==> src/rtl/disp_sched.sv <==
// disp_sched: credit-based dispense scheduler with two-panel round-robin arbitration and a WAIT watchdog.
// Optional leftover-credit refund state is built only when DISP_SCHED_REFUND_EN is defined.
module disp_sched #(
   parameter int unsigned PRICE   = 4,
   parameter int unsigned TIMEOUT = 1000
) (
   input  logic       clk,
   input  logic       areset,
   input  logic       req0,
   input  logic       req1,
   input  logic [3:0] sel0,
   input  logic [3:0] sel1,
   input  logic       coin_valid,
   input  logic [2:0] coin_val,
   input  logic       disp_done,
   input  logic       fault_clr,
   output logic       gnt0,
   output logic       gnt1,
   output logic       disp_start,
   output logic [3:0] disp_sel,
   output logic [7:0] credit,
   output logic       busy,
   output logic       err,
   output logic       refund_pulse
);

   typedef enum logic [2:0] {
      S_IDLE  = 3'd0,
      S_GRANT = 3'd1,
      S_START = 3'd2,
      S_WAIT  = 3'd3,
      S_DONE  = 3'd4,
      S_FAULT = 3'd5
`ifdef DISP_SCHED_REFUND_EN
      , S_REFUND = 3'd6
`endif
   } state_t;

   localparam logic signed [10:0] PRICE_S  = 11'(PRICE);
   localparam logic        [15:0] TIMER_MAX = 16'(TIMEOUT - 1);

   state_t             state_q, state_d;
   logic        [7:0]  credit_q, credit_d;
   logic        [15:0] timer_q, timer_d;
   logic        [3:0]  sel_q;
   logic               prio_q;
   logic               win;
   logic               gnt0_q, gnt1_q, start_q, busy_q, err_q;
   logic signed [10:0] adj;
   logic signed [10:0] net;
   logic        [2:0]  coin_add;
   logic               grant_now;
`ifdef DISP_SCHED_REFUND_EN
   logic               refund_q;
`endif

   always_comb begin
      state_d  = state_q;
      timer_d  = timer_q;
      adj      = '0;
      // prio_q names the panel that wins a tie; a lone requester always wins
      win      = (req0 && req1) ? prio_q : req1;
      coin_add = coin_valid ? coin_val : 3'd0;
      case (state_q)
         S_IDLE:  if ((credit_q >= 8'(PRICE)) && (req0 || req1)) state_d = S_GRANT;
         S_GRANT: state_d = S_START;
         S_START: begin
            adj     = -PRICE_S;
            timer_d = '0;
            state_d = S_WAIT;
         end
         S_WAIT: begin
            if (disp_done) begin
               state_d = S_DONE;
            end else if (timer_q == TIMER_MAX) begin
               state_d = S_FAULT;
               adj     = PRICE_S;
            end else begin
               timer_d = timer_q + 16'd1;
            end
         end
`ifdef DISP_SCHED_REFUND_EN
         S_DONE:   state_d = (credit_q != 8'd0) ? S_REFUND : S_IDLE;
         S_FAULT:  if (fault_clr) state_d = (credit_q != 8'd0) ? S_REFUND : S_IDLE;
         S_REFUND: adj = -11'sd1;
`else
         S_DONE:   state_d = S_IDLE;
         S_FAULT:  if (fault_clr) state_d = S_IDLE;
`endif
         default:  state_d = S_IDLE;
      endcase

      // coin and deduction/restore are netted before saturating
      net = $signed({3'b000, credit_q}) + $signed({8'd0, coin_add}) + adj;
      if (net < 11'sd0)        credit_d = 8'd0;
      else if (net > 11'sd255) credit_d = 8'd255;
      else                     credit_d = net[7:0];

`ifdef DISP_SCHED_REFUND_EN
      if ((state_q == S_REFUND) && (credit_d == 8'd0)) state_d = S_IDLE;
`endif
   end

   assign grant_now = (state_q == S_IDLE) && (state_d == S_GRANT);

   always_ff @(posedge clk or posedge areset) begin
      if (areset) begin
         state_q  <= S_IDLE;
         credit_q <= '0;
         timer_q  <= '0;
         sel_q    <= '0;
         prio_q   <= 1'b0;
         gnt0_q   <= 1'b0;
         gnt1_q   <= 1'b0;
         start_q  <= 1'b0;
         busy_q   <= 1'b0;
         err_q    <= 1'b0;
`ifdef DISP_SCHED_REFUND_EN
         refund_q <= 1'b0;
`endif
      end else begin
         state_q  <= state_d;
         credit_q <= credit_d;
         timer_q  <= timer_d;
         gnt0_q   <= grant_now && !win;
         gnt1_q   <= grant_now && win;
         if (grant_now) begin
            sel_q  <= win ? sel1 : sel0;
            prio_q <= ~win;
         end
         start_q  <= (state_d == S_START);
         busy_q   <= (state_d != S_IDLE);
         err_q    <= (state_d == S_FAULT);
`ifdef DISP_SCHED_REFUND_EN
         refund_q <= (state_d == S_REFUND);
`endif
      end
   end

   assign gnt0       = gnt0_q;
   assign gnt1       = gnt1_q;
   assign disp_start = start_q;
   assign disp_sel   = sel_q;
   assign credit     = credit_q;
   assign busy       = busy_q;
   assign err        = err_q;
`ifdef DISP_SCHED_REFUND_EN
   assign refund_pulse = refund_q;
`else
   assign refund_pulse = 1'b0;
`endif

endmodule

==> config.mk <==
export PLATFORM = asap7
export DESIGN_NAME = disp_sched
export DESIGN_NICKNAME = d
export VERILOG_FILES = /design/src/rtl/disp_sched.sv
export SDC_FILE = /design/constraint.sdc
export NUM_CORES = 1
export LEC_CHECK = 0
export BUFFER_PORTS_ARGS = -buffer_cell BUFx2_ASAP7_75t_R
export CORE_MARGIN = 1
export CORE_UTILIZATION = 45
export CORNER = TC
export CTS_CLUSTER_SIZE = 25
export DETAILED_ROUTE_END_ITERATION = 8
export HOLD_SLACK_MARGIN = 15.0
export PLACE_DENSITY_LB_ADDON = 0.08
export SYNTH_ARGS = -nofsm -noshare
export SYNTH_HDL_FRONTEND = slang
export SYNTH_SLANG_ARGS = --single-unit
==> constraint.sdc <==
# times in ps, capacitances in fF
create_clock -name clk -period 1421 [get_ports clk]
set_input_delay 142.1 -clock clk [delete_from_list [all_inputs] [get_ports clk]]
set_output_delay 142.1 -clock clk [all_outputs]
set_load 5 [all_outputs]
**Yosys cells after proc, flatten, opt, wreduce, memory -nomap -nowiden**

Cells that the tools add are included.

- Add/subtract/negate cells: 3
- Magnitude comparators: 3
- Eq/ne operators: 10
- Multiplexer cells: 16
- Bitwise logic cells: 1
- Reduce and logical (&&, ||, !) cells: 11

Operators by type and width:

| cell | count |
|---|---|
| two-way mux 16 bit | 2 |
| case mux 16 bit (2 select lines) | 1 |
| case mux 11 bit (2 select lines) | 1 |
| two-way mux 3 bit | 7 |
| adder 16 x 1 -> 16 bit, second input constant | 1 |
| == test 16 x 10 -> 1 bit, second input constant | 1 |
| two-way mux 8 bit | 2 |
| case mux 3 bit (5 select lines) | 1 |
| adder 10 x 11 -> 11 bit | 1 |
| > comparator 11 x 9 -> 1 bit, second input constant | 1 |
| < comparator 11 x 1 -> 1 bit, second input constant | 1 |
| adder 8 x 3 -> 9 bit | 1 |
| == test 3 x 2 -> 1 bit, second input constant | 3 |
| greater-or-equal comparator 8 x 3 -> 1 bit, second input constant | 1 |
| == test 3 x 1 -> 1 bit, second input constant | 2 |
| == test 3 bit, second input constant | 2 |
| logical AND 1 bit | 5 |
| two-way mux 4 bit | 1 |
| inequality test 2 bit, second input constant | 2 |
| zero test 3 bit | 1 |
| AND reduction 3 bit | 1 |
| nonzero test 3 bit | 1 |
| nonzero test 2 bit | 1 |
| zero test 1 bit | 1 |
| 3 further kinds | 3 |

- Flip-flop bits (word level): 37
- Bits of input ports: 18
- Logic and storage cells: 54

**Logic depth before layout (Yosys ltp)**

Gate-level depths: netlist of the first run.

- Depth after elaboration: 8
- Depth in mapped cells: 15
- Depth with buffers taken out: 13

**Worst setup path after synthesis of the first run**

OpenSTA, ideal clock, no wires.

- Path kind: input -> register
- Start: input port coin_valid
- End: register credit_q[1] (netlist: credit[1])
- Setup time: 28.6 ps
- Data arrival time: 521.6 ps
- Path slack: 870.9 ps
- Cell stages on the path: 14
- Buffers on the path: 1
- Cell sequence: AND2x2 AND2x2 FAx1 XNOR2x2 XNOR2x2 AO21x1 FAx1 BUFx2 NAND2x1 AO32x1 AO21x1 AND5x2 AOI21x1 AOI21x1

- Cells in the longest elaborated chain, start to end: 6
- Elaborated cells between the ends (all ways): 7
- Those cells by class: 2 x add/sub; 2 x order compare; 3 x mux

Ends and longest elaborated chain:

| what | RTL line | RTL |
|---|---|---|
| start: declaration | 13 | `input logic coin_valid,` |
| two-way mux 3 bit (*) | 63 | `coin_add = coin_valid ? coin_val : 3'd0;` |
| adder 8 x 3 -> 9 bit (*) | 94 | `net = $signed({3'b000, credit_q}) + $signed({8'd0, coin_add}) + adj;` |
| adder 10 x 11 -> 11 bit (*) | 94 |  |
| > comparator 11 x 9 -> 1 bit | 96 | `else if (net > 11'sd255) credit_d = 8'd255;` |
| two-way mux 8 bit | 96 |  |
| two-way mux 8 bit (*) | 95 | `if (net < 11'sd0) credit_d = 8'd0;` |
| net credit_d[1] | 43 | `logic [7:0] credit_q, credit_d;` |
| end signal: assignment | 123 | `credit_q <= credit_d;` |
| end: declaration | 43 |  |

Mark *: on every way through the listed nets, which the timed path passes. The rest lies on a longest branch.
A chain may end at the register's enable or synchronous reset.

**Worst setup path in the final report of the first run**

- Start: input port coin_valid
- End: register credit_q[0] (netlist: credit[0])

Same word-level chain as after synthesis.

==> impl_metrics.tcl, run 1 <==
set metrics [dict create \
    outcome "completed" \
    grt_pass1_vias 2194 \
    final_nets 328 \
    final_core_util 0.539 \
    synthSimpleGateAreaFrac 0.262 \
    mostFrequentLayoutCells "39 x BUFx2, 37 x DFFASRHQNx1, 37 x TIEHIx1, 32 x INVx1, 20 x NAND2x1" \
    cap_violations 0 \
    cts_hold_buf 0 \
    hold_violations 0 \
    setup_viol 0 \
    grt_usage 0.0657 \
    crit_path_top_delay_cell "FAx1" \
    insertion_delay_ps 53 \
    drv_slew 0 \
    synth_cell_types 40 \
    ys_seq_elements 37 \
    drive_above_1_share 0.337 \
    numCtsBuffers 5 \
    grt_max_degree 38 \
    cp-end-kind "register" \
    cts.htree.levels 2 \
    yosysSeqAreaShare 0.408 \
    clockRootBuffer "BUFx2" \
    power_density_nw_per_um2 4500 \
    clk_path_buf_depth 2 \
    coreArea_um2 75.1 \
    fin_tns_setup_ps 0 \
    cts_setup_buffers 0 \
    path_clk_slew_ps 33 \
    overflow 0 \
    final_antenna_net_count 0 \
    io_pins 36 \
    drt-initial-drc-count 63 \
    synth_xor_area_frac 0.0840 \
    cp_max_fo 8 \
    synth_adder_area_share 0.0157 \
    dp_hpwl_um 439 \
    viasPerCell 6.17 \
    relSlewSlack 0.594 \
    syn_inst 240 \
    synth_compound_area_frac 0.162 \
    rr_worst_depth 11 \
    cp.arrival_ps 597 \
    whs_path_depth 1 \
    p_leak_nw 26.8 \
    timing.final.crit_period_ps 553 \
    crit_buf_inv 1 \
    dieArea_um2 115 \
    cp.depth 14 \
    critPathMaxStageDelay_ps 67 \
    synth_comb_area_leader "simple AND/OR/NAND/NOR gates" \
    rows 32 \
    initial_core_util 0.458 \
    start_kind "input port" \
    fillers 409 \
    max-vdd-ir-drop_mv 1.16 \
    io_buffer_count 34 \
    die_w_um 10.7 \
    avgSynthCellArea_um2 0.143 \
    wire_per_inst_um 1.53 \
    grt_setup_unrepaired "no" \
    yosysWarnings 1 \
    drt_pass1_iterations 2 \
    grt_first_pass_wirelength_um 967 \
    critical_path.cell_chain "BUFx2, AND2x2, AND2x2, FAx1, XNOR2x2, XNOR2x2, AO21x1, FAx1, OAI21x1, AO32x1, AO21x1, AND5x2, AOI21x1, AOI21x1" \
    crit_type "input port to register" \
    tightest_slew_ps 130 \
    synthToLayoutAreaGrowth_pct 17.8 \
    syn-cell-area_um2 34.4 \
    fin_skew_ps 5.89 \
    cts.repair.resized 0 \
    critical-path-top-delay-family "compound AO/OA/AOI/OAI gates" \
    clock.fmax_mhz 1810 \
    final.period_utilization 0.389 \
    drc 0 \
    routabilityCongestion 0.518 \
    hp-class "register to register" \
    routed_wl_um 571 \
    cts.sinks 37 \
    vias 2303 \
    diodes 0 \
    final_common_cell "BUFx2" \
    cp.required_ps 1465 \
    dieHeight_um 10.7 \
    cts_tree "built" \
]
==> flip-flops by register name, indices dropped and copies added (netlist names) <==
| register | flops |
|---|---|
| timer_q | 16 |
| state_q | 3 |
| gnt1 | 1 |
| credit | 8 |
| busy | 1 |
| prio_q | 1 |
| disp_sel | 4 |
| disp_start | 1 |
| gnt0 | 1 |
| err | 1 |
==> synth_stat cells <==
cell type	instances	share of area
AND2x2	12	0.031
AND2x4	4	0.017
AND3x1	14	0.036
AND3x2	1	0.0030
AND4x1	6	0.018
AND5x2	2	0.017
AO21x1	8	0.020
AO21x2	1	0.0030
AO221x1	1	0.0042
AO31x2	1	0.0068
AO32x1	1	0.0034
AO33x2	1	0.0042
AOI211x1	1	0.0051
AOI21x1	15	0.051
BUFx2	8	0.017
BUFx3	1	0.0025
BUFx6f	1	0.0042
DFFASRHQNx1	37	0.41
FAx1	2	0.012
INVx1	32	0.041
INVx2	1	0.0017
MAJx2	1	0.0038
NAND2x1	20	0.051
NAND3x1	3	0.014
NOR2x1	5	0.013
OA211x2	5	0.017
OA21x2	3	0.0089
OA31x2	1	0.0064
OAI21x1	8	0.027
OAI22x1	1	0.0042
OR2x2	6	0.015
OR3x1	8	0.020
OR3x2	2	0.0059
OR4x1	4	0.012
OR4x2	2	0.0068
OR5x1	1	0.0034
TIEHIx1	1	0.0013
TIELOx1	1	0.0013
XNOR2x2	15	0.070
XOR2x2	3	0.014
==> metrics by stage <==
stage               worst slack, ps  area (um^2)  power [mW]  hold WS [ps]  cells
floorplan                       871         36.0       0.150          56.0    276
global placement                819         39.6       0.162          57.8    365
detailed placement              812         39.6       0.163          58.6    365
CTS                             869         40.5       0.184          56.3    373
global route                    854         40.5       0.190          58.0    373
finish                          868         40.5       0.182          55.6    373
==> layout make-up <==
type	instances	area, um^2	area share
Clock buffer	8	0.919	0.0227
Inverter	33	1.46	0.0360
Multi-Input combinational cell	158	18.0	0.444
Sequential cell	37	14.0	0.346
Tap cell	64	1.87	0.0461
Tie cell	38	1.66	0.0411
Timing Repair Buffer	35	2.57	0.0634
==> metal layers <==
| layer | GRT usage | wire, um | vias to the layer above |
|---|---|---|---|
| M6 | 0 | 0 | 0 |
| M1 | - | - | 893 |
| M5 | 0.0239 | 23 | 0 |
| M2 | 0.145 | 228 | 1293 |
| M3 | 0.133 | 284 | 92 |
| M7 | 0 | 0 | - |
| M4 | 0.0201 | 34 | 25 |
==> worst paths after layout <==
check / to / from / slack (ps)
min in group asynchronous: credit[5]$_DFF_PP0_ / areset / 124
max in group asynchronous: state_q[2]$_DFF_PP0_ / areset / 1269
setup / recovery: credit[0]$_DFF_PP0_ / coin_valid / 868
hold reg to reg: disp_sel[2]$_DFFE_PP0P_ / disp_sel[2]$_DFFE_PP0P_ / 56
hold / removal: disp_sel[2]$_DFFE_PP0P_ / disp_sel[2]$_DFFE_PP0P_ / 56
setup reg to reg: credit[0]$_DFF_PP0_ / timer_q[0]$_DFFE_PP0P_ / 898
==> cells by family after synthesis <==
family,Yosys count
DFF,37
and+or+nand+nor,90
AOI/OAI and AO/OA,47
buffers and inverters,43
adders and majority gates,3
xor gates and xnor gates,18
other,2
==> where the power goes <==
part / leakage [nW] / total [mW] / switching (mW) / internal, mW
sequential: 5.97 / 0.0495 / 0.0101 / 0.0394
clock: 1.13 / 0.0214 / 0.0102 / 0.0112
combinational: 19.7 / 0.111 / 0.0601 / 0.0512
total: 26.8 / 0.182 / 0.0804 / 0.102
(Power assumes the default switching activity.)
==> inputs of run 2 (changes only) <==
- clock period: 1421 -> 500 ps (I/O delays scaled with it)
==> run 2 against run 1 <==
Clock power is 110% higher. Combinational power grew to 3.0 times the previous value. Clock-buffer cell count is 2 lower. Critical path depth is 2 lower. Register-to-register slack worse by 870 ps. Cell area is 0.43% higher. Cell count is 1.1% higher. Die area stayed put. Global-route usage is 0.065 points higher. Non-clock buffer count is 6 higher. Utilization is 0.23 points higher. Via count is 1.1% higher. Largest power group unchanged.
==> impl_metrics.tcl, run 2 (synthesis results as in run 1) <==
set metrics [dict create \
    outcome "completed" \
    crit_type "register to register" \
    final_cell_area_um2 40.7 \
    insertion_delay_ps 53 \
    drc 0 \
    wire_per_inst_um 1.56 \
    cts.sinks 37 \
    coreArea_um2 75.1 \
    dp_hpwl_um 448 \
    critPathMaxStageDelay_ps 75 \
    wl_m4_um 47 \
    dieHeight_um 10.7 \
    routabilityCongestion 0.526 \
    final.period_utilization 0.953 \
    grt_max_degree 38 \
    numCtsBuffers 5 \
    cp_max_fo 8 \
    timing.final.crit_period_ps 477 \
    dpl_cell_area_um2 40.0 \
    cp.arrival_ps 520 \
    synthToLayoutAreaGrowth_pct 18.3 \
    hp-class "input port to register" \
    cts.htree.levels 2 \
    grt_pass1_vias 2120 \
    clock.fmax_mhz 2100 \
    mostFrequentLayoutCells "39 x BUFx2, 37 x DFFASRHQNx1, 37 x TIEHIx1, 32 x INVx1, 20 x NAND2x1" \
    hold_start "fault_clr" \
    cp-end-kind "register" \
    fin_skew_ps 6.70 \
    drt-initial-drc-count 48 \
    dieArea_um2 115 \
    rr_worst_depth 12 \
    final_common_cell "BUFx2" \
    overflow 0 \
    regMostFlops "timer_q" \
    cts_hold_buf 0 \
    critical_path.cell_chain "OR4x1, OR3x1, OR4x1, AO21x1, FAx1, BUFx3, OAI21x1, AO32x1, AO21x1, AND5x2, AOI21x1, AOI21x1" \
    routed_wl_um 588 \
    io_buffer_count 34 \
    path_clk_slew_ps 35 \
    die_w_um 10.7 \
    clockRootBuffer "BUFx2" \
    cap_violations 0 \
    crit_path_top_delay_cell "DFFASRHQNx1" \
    cts_tree "built" \
    whs_path_depth 3 \
    drt_pass1_iterations 3 \
    m3_length_um 285 \
    initial_core_util 0.458 \
    final_nets 334 \
    m2_length_um 234 \
    cp.required_ps 543 \
    diodes 0 \
    r2r_start "timer_q[1]$_DFFE_PP0P_" \
    grt_usage 0.0663 \
    drive_above_1_share 0.345 \
    clk_path_buf_depth 2 \
    grt_first_pass_wirelength_um 974 \
    max-vdd-ir-drop_mv 3.23 \
    final_antenna_net_count 0 \
    start_kind "register" \
    r2r-end "credit[2]$_DFF_PP0_" \
    hold_path_end "state_q[2]$_DFF_PP0_" \
    setup_viol 0 \
    rows 32 \
    fin_tns_setup_ps 0 \
    hold_violations 0 \
    vias 2329 \
    largest_reg_flops 16 \
    power_density_nw_per_um2 12700 \
    relSlewSlack 0.650 \
    viasPerCell 6.18 \
    grt_setup_unrepaired "no" \
    io_pins 36 \
    worst_hold_slack_ps 25.1 \
    tightest_slew_ps 112 \
    p_leak_nw 27.2 \
    rrSetupSlack_ps 23 \
    drv_slew 0 \
]
[run 2: cell types whose count changed in the layout (fill, tap and decap cells not counted), sizes merged]
cell / change
BUF: +4
[run 2: worst max-delay path by stage]
stage / startpoint / slack, ps / endpoint
floorplan: state_q[0]$_DFF_PP0_ / 3 / credit[1]$_DFF_PP0_
global placement: coin_valid / 3 / credit[6]$_DFF_PP0_
detailed placement: coin_valid / -3 / credit[5]$_DFF_PP0_
CTS: timer_q[1]$_DFFE_PP0P_ / 2 / credit[2]$_DFF_PP0_
global route: timer_q[1]$_DFFE_PP0P_ / 6 / credit[2]$_DFF_PP0_
finish: timer_q[1]$_DFFE_PP0P_ / 23 / credit[2]$_DFF_PP0_
[run 2: power breakdown]
part / switching, mW / internal, mW / total, mW
logic: 0.179 / 0.155 / 0.334
registers: 0.0234 / 0.112 / 0.135
clock network: 0.0271 / 0.0186 / 0.0457
[run 2: what timing repair did]
action	4_1_cts	5_1_grt
resized for setup	0	0
setup buffers	0	1
setup endpoints to repair	0	8
[run 2: layer usage]
layer / global-route usage / vias to the layer above / part of all wire
M2: 0.158 / 1289 / 0.40
M4: 0.0212 / 26 / 0.080
M3: 0.125 / 111 / 0.48
M5: 0.0227 / 0 / 0.036
M6: 0 / 0 / 0
M7: 0 / - / 0
M1: - / 903 / -
[run 2: final cells by class]
class                      count  area (um^2)
sequential                    37         14.0
inverter                      33         1.46
tap                           64         1.87
timing repair buffer          41         3.09
fill                         418         34.5
tie                           38         1.66
multi-input combinational    158         18.0
clock buffer                   6        0.569
[run 2: critical path: cells and delay by family, from the launching register on]
| family | cells | cell delay, ps |
|---|---|---|
| fa+ha+maj | 1 | 21 |
| simple gates | 4 | 169 |
| buf+inv | 1 | 29 |
| flops | 1 | 75 |
| compound gates | 6 | 169 |
[run 2: metrics by stage]
step,worst slack [ps],total power [mW],instances,utilization
after CTS,1.72,0.517,376,0.540
after floorplan,3.23,0.426,276,-
after global routing,6.39,0.537,377,0.541
after global placement,2.72,0.471,370,0.533
final,23.3,0.515,377,0.541
after detailed placement,-2.86,0.473,370,0.533
==> inputs of run 3 (changes only) <==
- ABC_AREA: default -> 1
- SETUP_SLACK_MARGIN: default -> 50.0
==> run 3 against run 2 <==
Global-route usage hardly changed. Critical path depth decreased by 2. Utilization increased by 0.93 points. Register-to-register slack improved by 71 ps. Critical endpoint is now timer_q[4]$_DFFE_PP0P_.
==> impl_metrics.tcl, run 3 <==
set metrics [dict create \
    grt.m2_usage 0.159 \
    yosysSeqAreaShare 0.365 \
    tightest_slew_ps 115 \
    yosysWarnings 1 \
    final_antenna_net_count 0 \
    insertion_delay_ps 56 \
    crit_path_top_delay_cell "DFFASRHQNx1" \
    grtUsagem3 0.132 \
    crit_type "register to register" \
    final_nets 390 \
    drc 0 \
    dpl_cell_area_um2 43.8 \
    final_common_cell "INVx1" \
    drt-initial-drc-count 81 \
    synth_ff_type "DFFASRHQNx1" \
    path_clk_slew_ps 41 \
    regMostFlops "timer_q" \
    initial_core_util 0.469 \
    viasPerCell 5.77 \
    ys_seq_elements 37 \
    cts.sinks 37 \
    grt_max_degree 38 \
    grt_first_pass_wirelength_mm 1.10 \
    vias 2521 \
    yosys.cell_count.top_type "INVx1" \
    total_power_mw 0.558 \
    overflow 0 \
    synthTopCellsByCount "53 x INVx1, 37 x DFFASRHQNx1, 28 x AOI21x1, 26 x NOR2x1, 22 x OAI21x1" \
    dp_slack_ps 72.3 \
    m3_length_um 312 \
    cap_violations 0 \
    regArea_um2 14.0 \
    largest_reg_flops 16 \
    timing.final.crit_period_ps 406 \
    synth_top_area_frac 0.365 \
    die_w_um 11.2 \
    cts_setup_buffers 0 \
    grt_usage 0.0663 \
    wire_per_inst_um 1.46 \
    cp.required_ps 535 \
    fin_tns_setup_ps 0 \
    outcome "completed" \
    io_buffer_count 34 \
    cp_max_fo 13 \
    cp.arrival_ps 441 \
    drv_slew 0 \
    dieArea_um2 126 \
    critical_path.cell_chain "NOR2x1, NAND3x1, NOR2x1, AND2x2, OA21x2, NOR2x1, AND3x1, AND3x1, OAI21x1, AOI21x1" \
    cts_tree "built" \
    multi_input_area_um2 20.9 \
    cpMostUsedCell "NOR2x1" \
    cts.repair.resized 0 \
    setup_ws_ps 94.4 \
    clk_path_buf_depth 2 \
    cts.htree.levels 2 \
    io_pins 36 \
    avgSynthCellArea_um2 0.133 \
    p_leak_nw 29.4 \
    routabilityCongestion 0.536 \
    final.period_utilization 0.811 \
    clockRootBuffer "BUFx2" \
    synth_cell_types 31 \
    fin_skew_ps 6.79 \
    diodes 0 \
    fillers 460 \
    coreArea_um2 81.8 \
    dieHeight_um 11.2 \
    max-vdd-ir-drop_mv 3.15 \
    grt_setup_unrepaired "no" \
    routed_wl_um 638 \
    dp_hpwl_um 512 \
    syn-cell-area_um2 38.4 \
    syn_inst 289 \
    layout.cells.non_filler 437 \
    numCtsBuffers 5 \
    drt_pass1_iterations 2 \
    yosysTopAreaCell "DFFASRHQNx1" \
    drive_above_1_share 0.248 \
    mostFrequentLayoutCells "53 x INVx1, 47 x BUFx2, 37 x DFFASRHQNx1, 37 x TIEHIx1, 28 x AOI21x1" \
    gr-max-usage-layer "M2" \
    start_kind "register" \
    hp-class "input port to async pin" \
    synthToLayoutAreaGrowth_pct 17.3 \
    wl_m4_um 50 \
    cp-end-kind "register" \
    clock.fmax_mhz 2470 \
    place_inst 421 \
    hold_violations 0 \
    grt_util_m4 0.0194 \
    setup_viol 0 \
    ys_top_cells_by_area "DFFASRHQNx1 37%, AOI21x1 8.5%, OAI21x1 6.7%" \
    critPathMaxStageDelay_ps 83 \
    final_cell_area_um2 45.0 \
    power_density_nw_per_um2 12400 \
    grt_pass1_vias 2444 \
    rows 33 \
    relSlewSlack 0.642 \
    m2_length_um 261 \
    cts_hold_buf 5 \
    synth-async-reset-ratio 1.00 \
]
-- run 3: cell count changes after synthesis, sizes merged, moves of 7 or more --
| cell | delta |
|---|---|
| NOR2 | +25 |
| NAND3 | +11 |
| AND2 | -7 |
| INV | +25 |
| XNOR2 | -12 |
| XOR2 | +7 |
| OAI21 | +14 |
| AOI21 | +13 |
-- run 3: area by class of cell --
cell class / instances / share of cell area
flip-flops and latches: 37 / 0.311
repair buffers: 45 / 0.0738
multi-input cells: 185 / 0.463
well taps: 66 / 0.0427
tie cells: 38 / 0.0369
inverters: 58 / 0.0579
clock inverters: 3 / 0.00583
clock buffers: 5 / 0.00809
-- run 3: through the flow --
stage / hold WS (ps) / util
6_report: 26.9 / 0.551
3_3_place_gp: 58.1 / 0.536
4_1_cts: 15.3 / 0.548
2_1_floorplan: 56.4 / -
5_1_grt: 27.5 / 0.551
3_5_place_dp: 58.9 / 0.536
-- run 3: logic make-up after synthesis --
logic type,Yosys count,share of synthesized area
XOR/XNOR,13,0.0543
other,2,0.00228
buffers and inverters,65,0.0889
AO/OA/AOI/OAI,65,0.196
AND/OR/NAND/NOR,105,0.283
adder cells (fa/ha/maj),2,0.0106
flip-flops,37,0.365
-- run 3: worst max-delay path: cells and delay by family, from the launching register on --
family | cells | cell delay (ps)
and+or+nand+nor | 7 | 241
AOI/OAI and AO/OA | 3 | 56
DFF | 1 | 83
-- run 3: per-layer routing --
metal / part of all wire / up-vias
M1: - / 1042
M2: 0.41 / 1384
M3: 0.49 / 79
M4: 0.078 / 16
M5: 0.022 / 0
M6: 0 / 0
M7: 0 / -
-- run 3: final timing paths --
kind                       slack (ps)  depth (start not counted)                       to                    from
min in group clk                   31                          3  disp_sel[2]$_DFFE_PP0P_                 sel0[2]
max                                94                         10   timer_q[4]$_DFFE_PP0P_  timer_q[6]$_DFFE_PP0P_
max in group asynchronous         440                          3  timer_q[15]$_DFFE_PP0P_                  areset
max reg2reg                        94                         10   timer_q[4]$_DFFE_PP0P_  timer_q[6]$_DFFE_PP0P_
min                                27                          3  disp_sel[1]$_DFFE_PP0P_                  areset
min reg2reg                        56                          1       prio_q$_DFFE_PP0P_      prio_q$_DFFE_PP0P_
-- run 3: where the power goes --
group	internal, mW	switching [mW]
sequential	0.110	0.0257
clock	0.0133	0.0323
combinational	0.140	0.237
